This run uses the ASAP7 PDK with modified .lib files. The gates' delay, capacitance and power values were changed, so the results differ from those of the original ASAP7. The other PDK files (.lef, .gds, wire RC) are unchanged.

`config.mk`:
```
export PLATFORM = asap7
export DESIGN_NAME = controlador_varredura_caixa
export DESIGN_NICKNAME = d
export VERILOG_FILES = /design/src/rtl/controlador_varredura_caixa_pkg.sv /design/src/rtl/controlador_varredura_caixa_filtro_sensores.sv /design/src/rtl/controlador_varredura_caixa.sv
export SDC_FILE = /design/constraint.sdc
export NUM_CORES = 1
export LEC_CHECK = 0
export ABC_AREA = 1
export BUFFER_PORTS_ARGS = -buffer_cell BUFx2_ASAP7_75t_R
export CAP_MARGIN = 10
export CORE_UTILIZATION = 64
export CORNER = WC
export CTS_CLUSTER_DIAMETER = 20
export DETAILED_ROUTE_END_ITERATION = 7
export GPL_ROUTABILITY_DRIVEN = 0
export PLACE_DENSITY = 0.86
export SKIP_CTS_REPAIR_TIMING = 1
export SYNTH_ARGS = -nofsm -noshare
export SYNTH_HDL_FRONTEND = slang
export SYNTH_SLANG_ARGS = --single-unit
export WC_NLDM_LIB_FILES = /design/modified/asap7sc7p5t_AO_RVT_SS_nldm_211120.lib /design/modified/asap7sc7p5t_INVBUF_RVT_SS_nldm_220122.lib /design/modified/asap7sc7p5t_OA_RVT_SS_nldm_211120.lib /design/modified/asap7sc7p5t_SIMPLE_RVT_SS_nldm_211120.lib /design/modified/asap7sc7p5t_SEQ_RVT_SS_nldm_220123.lib
```
`constraint.sdc`:
```
# times in ps, capacitances in fF
create_clock -name clk -period 480 [get_ports clk]
set_input_delay 144 -clock clk [delete_from_list [all_inputs] [get_ports clk]]
set_output_delay 144 -clock clk [all_outputs]
set_load 1 [all_outputs]
```
`src/rtl/controlador_varredura_caixa_pkg.sv`:
```
// Shared types for the water-tank display scanner: level codes, scan states and
// the first column of every frame.
package controlador_varredura_caixa_pkg;

  localparam logic [2:0] NIVEL_VAZIO = 3'b000;
  localparam logic [2:0] NIVEL_BAIXO = 3'b001;
  localparam logic [2:0] NIVEL_MEDIO = 3'b010;
  localparam logic [2:0] NIVEL_ALTO  = 3'b011;
  localparam logic [2:0] NIVEL_ERRO  = 3'b100;

  localparam logic [4:0] COL_INICIO = 5'b00001;

  typedef enum logic {
    PARADO = 1'b0,
    VARRE  = 1'b1
  } estado_t;

  // Sensors fill from the bottom up; any gap in the {alto,medio,baixo} stack is a fault.
  function automatic logic [2:0] classifica_nivel(input logic [2:0] sens);
    logic [2:0] nivel;
    case (sens)
      3'b000:  nivel = NIVEL_VAZIO;
      3'b001:  nivel = NIVEL_BAIXO;
      3'b011:  nivel = NIVEL_MEDIO;
      3'b111:  nivel = NIVEL_ALTO;
      default: nivel = NIVEL_ERRO;
    endcase
    return nivel;
  endfunction

endpackage

```
`src/rtl/controlador_varredura_caixa_filtro_sensores.sv`:
```
// Synchronises the three level sensors and commits a new triple only after
// DEBOUNCE_FRAMES identical samples taken on the sample strobe (frame end).
module filtro_sensores
  import controlador_varredura_caixa_pkg::*;
#(
  parameter int DEBOUNCE_FRAMES = 4
) (
  input  logic       clk,
  input  logic       reset,
  input  logic       amostra_i,
  input  logic [2:0] sensores_i,
  output logic [2:0] sensores_o,
  output logic       commit_o,
  output logic [2:0] commit_dat_o
);

  localparam int CW = $clog2(DEBOUNCE_FRAMES + 1);
  localparam logic [CW-1:0] CNT_MAX = CW'(DEBOUNCE_FRAMES);
  localparam logic [CW-1:0] CNT_UM  = CW'(1);

  logic [2:0]    sync1_q, sync2_q;
  logic [2:0]    cand_q, cand_d;
  logic [CW-1:0] cnt_q, cnt_d;
  logic [2:0]    com_q, com_d;
  logic          commit;

  always_comb begin
    cand_d = cand_q;
    cnt_d  = cnt_q;
    com_d  = com_q;
    commit = 1'b0;
    if (amostra_i) begin
      if (sync2_q != cand_q) begin
        cand_d = sync2_q;
        cnt_d  = CNT_UM;
        if (DEBOUNCE_FRAMES == 1) begin
          commit = 1'b1;
          com_d  = sync2_q;
        end
      end else if (cnt_q < CNT_MAX) begin
        cnt_d = cnt_q + CNT_UM;
        if (cnt_d == CNT_MAX) begin
          commit = 1'b1;
          com_d  = cand_q;
        end
      end
    end
  end

  always_ff @(posedge clk) begin
    if (reset) begin
      sync1_q <= '0;
      sync2_q <= '0;
      cand_q  <= '0;
      cnt_q   <= '0;
      com_q   <= '0;
    end else begin
      sync1_q <= sensores_i;
      sync2_q <= sync1_q;
      cand_q  <= cand_d;
      cnt_q   <= cnt_d;
      com_q   <= com_d;
    end
  end

  assign sensores_o   = com_q;
  assign commit_o     = commit;
  assign commit_dat_o = com_d;

endmodule

```
`src/rtl/controlador_varredura_caixa.sv`:
```
// Scans the 5x7 tank display one column at a time, frames the debounced sensor
// triple so it only changes between frames, and classifies the tank level.
module controlador_varredura_caixa
  import controlador_varredura_caixa_pkg::*;
#(
  parameter int DIV_SCAN        = 50000,
  parameter int DEBOUNCE_FRAMES = 4
) (
  input  logic       clk,
  input  logic       reset,
  input  logic       enable,
  input  logic       alto_in,
  input  logic       medio_in,
  input  logic       baixo_in,
  output logic [4:0] col,
  output logic       alto,
  output logic       medio,
  output logic       baixo,
  output logic [2:0] nivel,
  output logic       erro,
  output logic       fim_quadro
);

  localparam int DW = (DIV_SCAN > 1) ? $clog2(DIV_SCAN) : 1;
  localparam logic [DW-1:0] DIV_MAX = DW'(DIV_SCAN - 1);
  localparam logic [DW-1:0] DIV_UM  = DW'(1);

  estado_t       estado_q, estado_d;
  logic [DW-1:0] div_q, div_d;
  logic [4:0]    col_q, col_d;
  logic [2:0]    nivel_q, nivel_d;
  logic          fim;
  logic [2:0]    sensores;
  logic          commit;
  logic [2:0]    commit_dat;

  assign fim = (estado_q == VARRE) && enable && (col_q == 5'b10000) && (div_q == DIV_MAX);

  always_comb begin
    estado_d = estado_q;
    div_d    = div_q;
    col_d    = col_q;
    if (estado_q == PARADO) begin
      div_d = '0;
      col_d = '0;
      if (enable) begin
        estado_d = VARRE;
        col_d    = COL_INICIO;
      end
    end else begin
      if (!enable) begin
        // Abort mid-frame; re-enable always restarts from the first column.
        estado_d = PARADO;
        div_d    = '0;
        col_d    = '0;
      end else if (div_q == DIV_MAX) begin
        div_d = '0;
        col_d = {col_q[3:0], col_q[4]};
      end else begin
        div_d = div_q + DIV_UM;
      end
    end
  end

  assign nivel_d = commit ? classifica_nivel(commit_dat) : nivel_q;

  always_ff @(posedge clk) begin
    if (reset) begin
      estado_q <= PARADO;
      div_q    <= '0;
      col_q    <= '0;
      nivel_q  <= NIVEL_VAZIO;
    end else begin
      estado_q <= estado_d;
      div_q    <= div_d;
      col_q    <= col_d;
      nivel_q  <= nivel_d;
    end
  end

  filtro_sensores #(
    .DEBOUNCE_FRAMES(DEBOUNCE_FRAMES)
  ) u_filtro (
    .clk         (clk),
    .reset       (reset),
    .amostra_i   (fim),
    .sensores_i  ({alto_in, medio_in, baixo_in}),
    .sensores_o  (sensores),
    .commit_o    (commit),
    .commit_dat_o(commit_dat)
  );

  assign col        = col_q;
  assign alto       = sensores[2];
  assign medio      = sensores[1];
  assign baixo      = sensores[0];
  assign nivel      = nivel_q;
  assign erro       = (nivel_q == NIVEL_ERRO);
  assign fim_quadro = fim;

endmodule
```
`asap7_excerpts/config.mk`:
```
# Some lines of asap7/config.mk
# A value set with ?= is a default, which the design's own settings replace.
export DONT_USE_CELLS          = *x1p*_ASAP7* *xp*_ASAP7*
export DONT_USE_CELLS          += SDF* ICG*
export MIN_ROUTING_LAYER       ?= M2
export MIN_CLK_ROUTING_LAYER   ?= M4
export MAX_ROUTING_LAYER       ?= M7
```
`asap7_excerpts/tech.lef`:
```
# Some lines of asap7/lef/asap7_tech_1x_201209.lef
LAYER M2
  TYPE ROUTING ;
  DIRECTION HORIZONTAL ;
  WIDTH 0.018 ;
  PITCH 0.045 0.036 ;
END M2
LAYER M3
  TYPE ROUTING ;
  DIRECTION VERTICAL ;
  PITCH 0.036 ;
  WIDTH 0.018 ;
END M3
LAYER M4
  TYPE ROUTING ;
  DIRECTION HORIZONTAL ;
  PITCH 0.048 ;
  WIDTH 0.024 ;
END M4
LAYER M5
  TYPE ROUTING ;
  DIRECTION VERTICAL ;
  PITCH 0.048 ;
  WIDTH 0.024 ;
END M5
LAYER M6
  TYPE ROUTING ;
  DIRECTION HORIZONTAL ;
  PITCH 0.064 ;
  WIDTH 0.032 ;
END M6
LAYER M7
  TYPE ROUTING ;
  DIRECTION VERTICAL ;
  PITCH 0.064 ;
  WIDTH 0.032 ;
  TYPE ROUTING ;
  DIRECTION VERTICAL ;
END M7
# Some lines of asap7/lef/asap7sc7p5t_28_R_1x_220121a.lef
SITE asap7sc7p5t
  CLASS CORE ;
  SIZE 0.054 BY 0.270 ;
END asap7sc7p5t
```
`asap7_excerpts/setRC.tcl`:
```
# Some lines of asap7/setRC.tcl
# Resistance in kohm and capacitance in fF, per um of wire. Final timing uses extracted values instead.
set_layer_rc -layer M2 -resistance 4.62311E-02 -capacitance 1.84542E-01
set_layer_rc -layer M3 -resistance 3.63251E-02 -capacitance 1.53955E-01
set_layer_rc -layer M4 -resistance 2.03083E-02 -capacitance 1.89434E-01
set_layer_rc -layer M5 -resistance 1.93005E-02 -capacitance 1.71593E-01
set_layer_rc -layer M6 -resistance 1.18619E-02 -capacitance 1.76146E-01
set_layer_rc -layer M7 -resistance 1.25311E-02 -capacitance 1.47030E-01
set_wire_rc -signal -resistance 3.23151E-02 -capacitance 1.73323E-01
set_wire_rc -clock -resistance 5.13971E-02 -capacitance 1.44549E-01
```
`asap7_excerpts/modified/cells.lib`:
```
/* modified .lib: these are not the original PDK's values */
/* Excerpt of the modified library that the flow read. Cells: for some kinds of gate, the type with
   the most total area after synthesis. Some cells of the worst setup path after synthesis are
   included. Delay tables are given for some arcs of that path, cut to the rows and columns near its
   slews and loads. Further tables are examples, with their first few index points only. All files
   have the units and conditions of the first. Everything else is left out. */
/* /design/modified/asap7sc7p5t_AO_RVT_SS_nldm_211120.lib (modified) */
library (asap7sc7p5t_AO_RVT_SS_nldm_211120) {
  delay_model : table_lookup;
  capacitive_load_unit (1,ff);
  leakage_power_unit : "1pW";
  time_unit : "1ps";
  voltage_unit : "1V";
  nom_voltage : 0.63;
  lu_table_template (delay_template_7x7_x1) {
    variable_1 : input_net_transition;
    variable_2 : total_output_net_capacitance;
  }
  power_lut_template (power_template_7x7_x1) {
    variable_1 : input_transition_time;
    variable_2 : total_output_net_capacitance;
  }
  cell (AOI21x1_ASAP7_75t_R) {
    area : 0.11664;
    leakage_power () {
      value : 2260.96;
    }
    pin (Y) {
      direction : output;
      function : "(!A1 * !B) + (!A2 * !B)";
      timing () {
        related_pin : "A1";
        timing_sense : negative_unate;
        timing_type : combinational;
        cell_rise (delay_template_7x7_x1) {
          index_1 ("5, 10");
          index_2 ("0.36, 0.72");
          values ( \
            "6.14269, 7.39638", \
            "6.74903, 8.01185" \
          );
        }
      }
      internal_power () {
        related_pin : "B";
        when : "(!A1 * !A2)";
        rise_power (power_template_7x7_x1) {
          index_1 ("5, 10");
          index_2 ("0.36, 0.72, 1.44");
          values ( \
            "0.248808, 0.251855, 0.254819", \
            "0.244521, 0.246136, 0.25033" \
          );
        }
      }
    }
    pin (A1) {
      direction : input;
      capacitance : 0.947094;
    }
    pin (A2) {
      direction : input;
      capacitance : 0.814524;
    }
    pin (B) {
      direction : input;
      capacitance : 0.981042;
    }
  }
}
/* /design/modified/asap7sc7p5t_INVBUF_RVT_SS_nldm_220122.lib (modified) */
library (asap7sc7p5t_INVBUF_RVT_SS_nldm_211120) {
  lu_table_template (delay_template_7x7_x1) {
    variable_1 : input_net_transition;
    variable_2 : total_output_net_capacitance;
  }
  cell (BUFx2_ASAP7_75t_R) {
    area : 0.0729;
    leakage_power () {
      value : 2923.15;
    }
    pin (Y) {
      direction : output;
      function : "A";
    }
    pin (A) {
      direction : input;
      capacitance : 0.612865;
    }
  }
  cell (BUFx6f_ASAP7_75t_R) {
    area : 0.1458;
    pin (Y) {
      direction : output;
      function : "A";
      timing () {
        related_pin : "A";
        timing_sense : positive_unate;
        timing_type : combinational;
        cell_rise (delay_template_7x7_x1) {
          index_1 ("10, 20");
          index_2 ("5.76, 11.52");
          values ( \
            "13.1439, 16.4761", \
            "14.9232, 18.2551" \
          );
        }
      }
    }
    pin (A) {
      direction : input;
      capacitance : 1.35428;
    }
  }
  cell (INVx1_ASAP7_75t_R) {
    area : 0.04374;
    leakage_power () {
      value : 997.093;
    }
    pin (Y) {
      direction : output;
      function : "!A";
      timing () {
        related_pin : "A";
        timing_sense : negative_unate;
        timing_type : combinational;
        cell_rise (delay_template_7x7_x1) {
          index_1 ("5, 10, 20");
          index_2 ("0.72, 1.44");
          values ( \
            "7.94882, 11.6986", \
            "9.3644, 13.1401", \
            "12.168, 16.023" \
          );
        }
      }
    }
    pin (A) {
      direction : input;
      capacitance : 0.752396;
    }
  }
}
/* /design/modified/asap7sc7p5t_OA_RVT_SS_nldm_211120.lib (modified) */
library (asap7sc7p5t_OA_RVT_SS_nldm_211120) {
  lu_table_template (delay_template_7x7_x1) {
    variable_1 : input_net_transition;
    variable_2 : total_output_net_capacitance;
  }
  cell (OA21x2_ASAP7_75t_R) {
    area : 0.10206;
    leakage_power () {
      value : 3144.56;
    }
    pin (Y) {
      direction : output;
      function : "(A1 * B) + (A2 * B)";
      timing () {
        related_pin : "A1";
        timing_sense : positive_unate;
        timing_type : combinational;
        cell_rise (delay_template_7x7_x1) {
          index_1 ("5, 10");
          index_2 ("1.44, 2.88, 5.76");
          values ( \
            "16.3065, 19.4397, 24.9084", \
            "17.1333, 20.2708, 25.7413" \
          );
        }
      }
    }
    pin (A1) {
      direction : input;
      capacitance : 0.492485;
    }
    pin (A2) {
      direction : input;
      capacitance : 0.521207;
    }
    pin (B) {
      direction : input;
      capacitance : 0.510344;
    }
  }
}
/* /design/modified/asap7sc7p5t_SIMPLE_RVT_SS_nldm_211120.lib (modified) */
library (asap7sc7p5t_SIMPLE_RVT_SS_nldm_211120) {
  lu_table_template (delay_template_7x7_x1) {
    variable_1 : input_net_transition;
    variable_2 : total_output_net_capacitance;
  }
  power_lut_template (power_template_7x7_x1) {
    variable_1 : input_transition_time;
    variable_2 : total_output_net_capacitance;
  }
  cell (AND2x2_ASAP7_75t_R) {
    area : 0.08748;
    leakage_power () {
      value : 2619.81;
    }
    pin (Y) {
      direction : output;
      function : "(A * B)";
    }
    pin (A) {
      direction : input;
      capacitance : 0.496721;
    }
    pin (B) {
      direction : input;
      capacitance : 0.544331;
    }
  }
  cell (AND3x1_ASAP7_75t_R) {
    area : 0.08748;
    pin (Y) {
      direction : output;
      function : "(A * B * C)";
      timing () {
        related_pin : "A";
        timing_sense : positive_unate;
        timing_type : combinational;
        cell_rise (delay_template_7x7_x1) {
          index_1 ("10, 20");
          index_2 ("0.72, 1.44");
          values ( \
            "18.1357, 21.2961", \
            "19.6478, 22.8175" \
          );
        }
      }
      timing () {
        related_pin : "C";
        timing_sense : positive_unate;
        timing_type : combinational;
        cell_rise (delay_template_7x7_x1) {
          index_1 ("5, 10, 20");
          index_2 ("0.72, 1.44, 2.88");
          values ( \
            "18.4502, 21.6356, 27.1755", \
            "19.1053, 22.2899, 27.8231", \
            "20.2275, 23.3974, 28.9283" \
          );
        }
      }
    }
    pin (A) {
      direction : input;
      capacitance : 0.609021;
    }
    pin (B) {
      direction : input;
      capacitance : 0.567358;
    }
    pin (C) {
      direction : input;
      capacitance : 0.566481;
    }
  }
  cell (AND3x2_ASAP7_75t_R) {
    area : 0.10206;
    pin (Y) {
      direction : output;
      function : "(A * B * C)";
      timing () {
        related_pin : "C";
        timing_sense : positive_unate;
        timing_type : combinational;
        cell_rise (delay_template_7x7_x1) {
          index_1 ("10, 20");
          index_2 ("1.44, 2.88, 5.76");
          values ( \
            "23.0562, 26.6342, 32.615", \
            "24.1749, 27.7636, 33.7369" \
          );
        }
      }
    }
    pin (A) {
      direction : input;
      capacitance : 0.608355;
    }
    pin (B) {
      direction : input;
      capacitance : 0.565525;
    }
    pin (C) {
      direction : input;
      capacitance : 0.601866;
    }
  }
  cell (NAND2x1_ASAP7_75t_R) {
    area : 0.08748;
    leakage_power () {
      value : 1835.82;
    }
    pin (Y) {
      direction : output;
      function : "(!A) + (!B)";
      timing () {
        related_pin : "A";
        timing_sense : negative_unate;
        timing_type : combinational;
        cell_rise (delay_template_7x7_x1) {
          index_1 ("5, 10");
          index_2 ("0.72, 1.44");
          values ( \
            "12.5298, 16.5029", \
            "13.9062, 17.9133" \
          );
        }
      }
    }
    pin (A) {
      direction : input;
      capacitance : 0.943397;
    }
    pin (B) {
      direction : input;
      capacitance : 0.942933;
    }
  }
  cell (NOR2x1_ASAP7_75t_R) {
    area : 0.08748;
    leakage_power () {
      value : 1555.41;
    }
    pin (Y) {
      direction : output;
      function : "(!A * !B)";
      timing () {
        related_pin : "A";
        timing_sense : negative_unate;
        timing_type : combinational;
        cell_rise (delay_template_7x7_x1) {
          index_1 ("5, 10, 20");
          index_2 ("0.72, 1.44");
          values ( \
            "9.34295, 12.4585", \
            "10.4365, 13.5751", \
            "12.3295, 15.4916" \
          );
        }
      }
      internal_power () {
        related_pin : "B";
        rise_power (power_template_7x7_x1) {
          index_1 ("5, 10");
          index_2 ("0.72, 1.44, 2.88");
          values ( \
            "0.223829, 0.227086, 0.228875", \
            "0.217828, 0.221735, 0.225004" \
          );
        }
      }
    }
    pin (A) {
      direction : input;
      capacitance : 0.846185;
    }
    pin (B) {
      direction : input;
      capacitance : 0.860089;
    }
  }
  cell (OR3x1_ASAP7_75t_R) {
    area : 0.08748;
    leakage_power () {
      value : 1862.7;
    }
    pin (Y) {
      direction : output;
      function : "(A) + (B) + (C)";
      timing () {
        related_pin : "A";
        timing_sense : positive_unate;
        timing_type : combinational;
        cell_rise (delay_template_7x7_x1) {
          index_1 ("5, 10, 20");
          index_2 ("0.72, 1.44");
          values ( \
            "13.8606, 17.3719", \
            "15.1171, 18.6458", \
            "17.623, 21.1329" \
          );
        }
      }
    }
    pin (A) {
      direction : input;
      capacitance : 0.61508;
    }
    pin (B) {
      direction : input;
      capacitance : 0.572211;
    }
    pin (C) {
      direction : input;
      capacitance : 0.572795;
    }
  }
  cell (XNOR2x2_ASAP7_75t_R) {
    area : 0.16038;
    leakage_power () {
      value : 3607.96;
    }
    pin (Y) {
      direction : output;
      function : "(A * B) + (!A * !B)";
      timing () {
        related_pin : "A";
        timing_sense : positive_unate;
        timing_type : combinational;
        when : "B";
        cell_rise (delay_template_7x7_x1) {
          index_1 ("5, 10, 20");
          index_2 ("1.44, 2.88");
          values ( \
            "21.9136, 25.9578", \
            "22.823, 26.8686", \
            "24.6155, 28.6536" \
          );
        }
      }
    }
    pin (A) {
      direction : input;
      capacitance : 1.10067;
    }
    pin (B) {
      direction : input;
      capacitance : 1.04773;
    }
  }
}
/* /design/modified/asap7sc7p5t_SEQ_RVT_SS_nldm_220123.lib (modified) */
library (asap7sc7p5t_SEQ_RVT_SS_nldm_220123) {
  lu_table_template (delay_template_7x7) {
    variable_1 : input_net_transition;
    variable_2 : total_output_net_capacitance;
  }
  power_lut_template (passive_power_template_7x1) {
    variable_1 : input_transition_time;
  }
  cell (DFFHQNx1_ASAP7_75t_R) {
    area : 0.2916;
    leakage_power () {
      value : 3840.85;
    }
    pin (QN) {
      direction : output;
      function : "IQN";
      timing () {
        related_pin : "CLK";
        timing_sense : non_unate;
        timing_type : rising_edge;
        cell_rise (delay_template_7x7) {
          index_1 ("5, 10, 20");
          index_2 ("0.72, 1.44");
          values ( \
            "53.048, 58.9317", \
            "54.4394, 60.3191", \
            "57.2731, 63.1491" \
          );
        }
      }
    }
    pin (CLK) {
      direction : input;
      capacitance : 0.410907;
      internal_power () {
        when : "(!D * !QN)";
        fall_power (passive_power_template_7x1) {
          index_1 ("5, 10, 20");
          values ( \
            "0.794292, 0.79059, 0.78338" \
          );
        }
      }
    }
    pin (D) {
      direction : input;
      capacitance : 0.482748;
    }
    ff (IQN,IQNN) {
      clocked_on : "CLK";
      next_state : "!D";
    }
  }
}
```
The following results are with the modified .lib, not the original.
# Use of the excerpt's cells after synthesis
[synth_cells_by_type] cell_type="DFFHQNx1" count=40 total_area_um2=11.664
[synth_cells_by_type] cell_type="AOI21x1" count=19 total_area_um2=2.216
[synth_cells_by_type] cell_type="NOR2x1" count=23 total_area_um2=2.012
[synth_cells_by_type] cell_type="AND2x2" count=20 total_area_um2=1.750
[synth_cells_by_type] cell_type="AND3x1" count=19 total_area_um2=1.662
[synth_cells_by_type] cell_type="INVx1" count=35 total_area_um2=1.531
[synth_cells_by_type] cell_type="OA21x2" count=10 total_area_um2=1.021
[synth_cells_by_type] cell_type="NAND2x1" count=7 total_area_um2=0.612
[synth_cells_by_type] cell_type="BUFx2" count=6 total_area_um2=0.437
[synth_cells_by_type] cell_type="XNOR2x2" count=2 total_area_um2=0.321
[synth_cells_by_type] cell_type="AND3x2" count=2 total_area_um2=0.204
[synth_cells_by_type] cell_type="BUFx6f" count=1 total_area_um2=0.146
[synth_cells_by_type] cell_type="OR3x1" count=1 total_area_um2=0.087
[synth_cells_by_type] cell_type="other types (16)" count=59 total_area_um2=7.494
[synth_cells_by_type] cell_type="all cells" count=244 total_area_um2=31.157

# Worst setup path after synthesis, arc by arc
# Ideal clock, no wire load.
[synth_launch] path_kind="input to output" port_arrival_ps=144.0
[synth_arcs] cell_type="AND3x1" pins="C -> Y" edges="rise -> rise" input_slew_ps=0.0 load_cap_fF=1.15 arc_delay_ps=19.7
[synth_arcs] cell_type="AND3x1" pins="A -> Y" edges="rise -> rise" input_slew_ps=14.1 load_cap_fF=1.17 arc_delay_ps=20.7
[synth_arcs] cell_type="AND3x2" pins="C -> Y" edges="rise -> rise" input_slew_ps=14.2 load_cap_fF=2.80 arc_delay_ps=26.9
[synth_arcs] cell_type="BUFx6f" pins="A -> Y" edges="rise -> rise" input_slew_ps=17.4 load_cap_fF=6.72 arc_delay_ps=15.0
[synth_path_end] t_arrival_ps=226.3 t_required_ps=336.0 setup_slack_ps=109.7

The following results are with the modified .lib, not the original.
==> key figures <==
Timing
  – Achievable clock frequency: approximately 2500 MHz
  – Post-layout min period: 401 ps
  – Worst clock skew: approximately 3.8 ps
  – Final period util: 83.6%
  – Final setup fails: 0
  – Setup TNS: 0 ps
  – Count of endpoints failing hold in the final timing report: 0
  – Unrepaired setup endpoints after global routing: no
  – Hold Slack: just under 50 ps
  – Slew at the pin closest to its max-slew limit: roughly 97 ps
  – Number of max-slew violations in the final report: 0
  – Rel. slew slack: 69.8%

Critical path
  – Required time of the critical path: 336 ps
  – Max FO, Critical Path: 11
  – Worst reg2reg endpoint: div_q[12]$_SDFF_PP0_
  – Worst-case register-to-register setup slack: 215 ps
  – CP arrival: 257 ps
  – Setup crit start kind: input pin
  – Worst Setup Path Type: in2out
  – Endpoint class of the critical path: primary output
  – Critical R2R Launch: div_q[0]$_SDFF_PP0_
  – Depth of the worst register-to-register path: 9

Clocking
  – Post-CTS clock slew at the launch and capture registers of the worst setup and hold paths: 27 ps
  – Worst-Skew Late Latency: ~39 ps
  – Clock Tree Buf Depth: 2
  – Clock sinks: 40
  – TritonCTS clock tree: built
  – Number of levels the H-tree was split into: 2
  – Clock root buffer master: BUFx2
  – Clock buffers created by TritonCTS: 5

Routing
  – Final routed wire length divided by cell count: 1.41 um
  – Iteration-0 DRC count of the detailed router: 32
  – Post-route ant nets: 0
  – DRC viols: 0
  – Routed wire length: approximately 440 um
  – Average via count per standard cell: 6.28
  – Vias after detailed routing: ~2000
  – Initial DRT Pass Iterations: 2

Layout
  – Most common cell after layout, fill and taps aside: DFFHQNx1
  – Most frequent cells in the layout: DFFHQNx1, INVx1, BUFx2, NOR2x1, AND2x2
  – Synth-to-Final Area Change: 8.61%
  – Ratio of cells with drive above 1 in the final layout: 33.6%
  – Nets: 267
  – Total of fill cells in the finished design: 247
  – ANT cells: 0
  – Final instance area: 33.8 um2

Hold path
  – Min-delay worst type: reg2reg
  – Number of instances on the worst hold path: 1
  – Worst Min Path Start: u_filtro.sync1_q[1]$_SDFF_PP0_
  – Hold Path Sink: u_filtro.sync2_q[1]$_SDFF_PP0_

Die
  – Starting Density: between 60% and 70%
  – Core Area: around 47 um2
  – FP Rows: 25
  – Chip Height: 8.98 um
  – I/O Pins: 19
  – Die area: 80.6 um2
  – Die Wd: 8.98 um

Power and ir drop
  – Static leakage: 591 nW
  – Total power of the final layout: 0.188 mW
  – Worst vdd rail ir drop: approximately 1.6 mV
  – P per Cell Area: 5570 mW/mm2

Global routing
  – Overall fraction of global-route tracks in use: ~7.3%
  – Maximum number of pins on one net before global-route repair: 18
  – M4 usage in global routing: 3.10%
  – First-pass GRT wire length: 741 um
  – Vias in the first global route: 1822
  – Sum of overflow across all layers after global routing: 0
  – Peak-usage layer in the global routing report: M2
  – Routing usage on M2: 15.8%
  – Global-route M3 utilization: 14.3%

Synth
  – Area share of the largest cell type after synthesis: 37.4%
  – Average size of a mapped cell: 0.128 um2
  – Ranking of synthesized cells by area: DFFHQNx1, AOI21x1, NOR2x1
  – Number of synthesized register bits: 40
  – Mapped Nets: 250
  – Mapped Area: slightly above 30 um2
  – Number of distinct library cells after synthesis: 29
  – Sequential element share of the synthesized area: 37.4%
  – Number of warnings issued by yosys: 1
  – Library cell occupying the most area in the post-synthesis netlist: DFFHQNx1
  – Cells after Synth: 244

Place
  – Detailed-placement wirelength estimate: between 300 and 400 um
  – # port buffers: 18
  – Post-place instance area: 33.2 um2

Flow run
  – Maximum Capacitance Violations: 0

Status
  – Outcome: complete, no violations
[state kept, by name (all words and copies together) (netlist names)]
register             flops
col                      5
u_filtro.cnt_q           3
nivel                    3
div_q                   16
u_filtro.sensores_o      3
u_filtro.sync1_q         3
u_filtro.sync2_q         3
u_filtro.cand_q          3
estado_q                 1
[final cells by class]
class / count / area [um2] / area share (%)
well taps: 50 / 1.46 / 4.31
clock inverters: 1 / 0.0583 / 0.172
multi-input cells: 155 / 16.9 / 49.8
inverters: 41 / 1.92 / 5.69
flip-flops and latches: 40 / 11.7 / 34.5
repair buffers: 18 / 1.31 / 3.88
clock buffers: 7 / 0.554 / 1.64
[metrics by stage]
step	utilization (%)	instances	setup WS, ps
global route	72.5	312	76.3
global placement	71.2	304	80.8
CTS	72.5	312	79.7
floorplan	-	244	110
finish	72.5	312	78.7
detailed placement	71.2	304	79.8
[how the worst max path moves through the flow]
stage,startpoint,end,slack (ps),cells past startpoint
finish,enable,fim_quadro,79,5
floorplan,enable,fim_quadro,110,4
detailed placement,enable,fim_quadro,80,5
CTS,enable,fim_quadro,80,5
global placement,enable,fim_quadro,81,5
global route,enable,fim_quadro,76,5
[critical path, stage by stage]
cell and delay [ps]:
BUFx2 11, AND3x1 21, AND3x1 21, AND3x2 38, BUFx2 18
[power by group]
part           internal (mW)  switching (mW)
sequential             0.138        0.000525
combinational        0.00345         0.00347
clock                 0.0188          0.0236
total                  0.160          0.0276
[synthesized netlist by cell type]
cell type,n
XNOR2x2,2
AND3x2,2
DFFHQNx1,40
BUFx2,6
OA21x2,10
AND3x4,7
AO32x1,4
NOR2x1,23
NOR2x2,4
INVx4,1
INVx1,35
AOI21x1,19
AO31x2,2
OAI21x1,7
NAND3x1,1
AO21x1,13
AND2x2,20
OR3x1,1
INVx2,4
AND4x1,4
AOI211x1,1
AND2x4,6
AND3x1,19
BUFx6f,1
NAND2x2,1
INVx3,1
XOR2x2,2
BUFx4f,1
NAND2x1,7
[cells by family after synthesis]
group                  after synthesis  synth area share [%]
AND/OR/NAND/NOR                     95                  31.9
AO/OA/AOI/OAI                       56                  20.2
buffers and inverters               49                  8.42
flip-flops                          40                  37.4
XOR/XNOR                             4                  2.06
[layer usage]
metal / vias up / wire, um
M7: - / 0
M6: 0 / 0
M5: 0 / 9
M4: 11 / 36
M3: 71 / 212
M2: 1057 / 181
M1: 821 / -
Note: power is estimated with default switching activity, not from simulation.
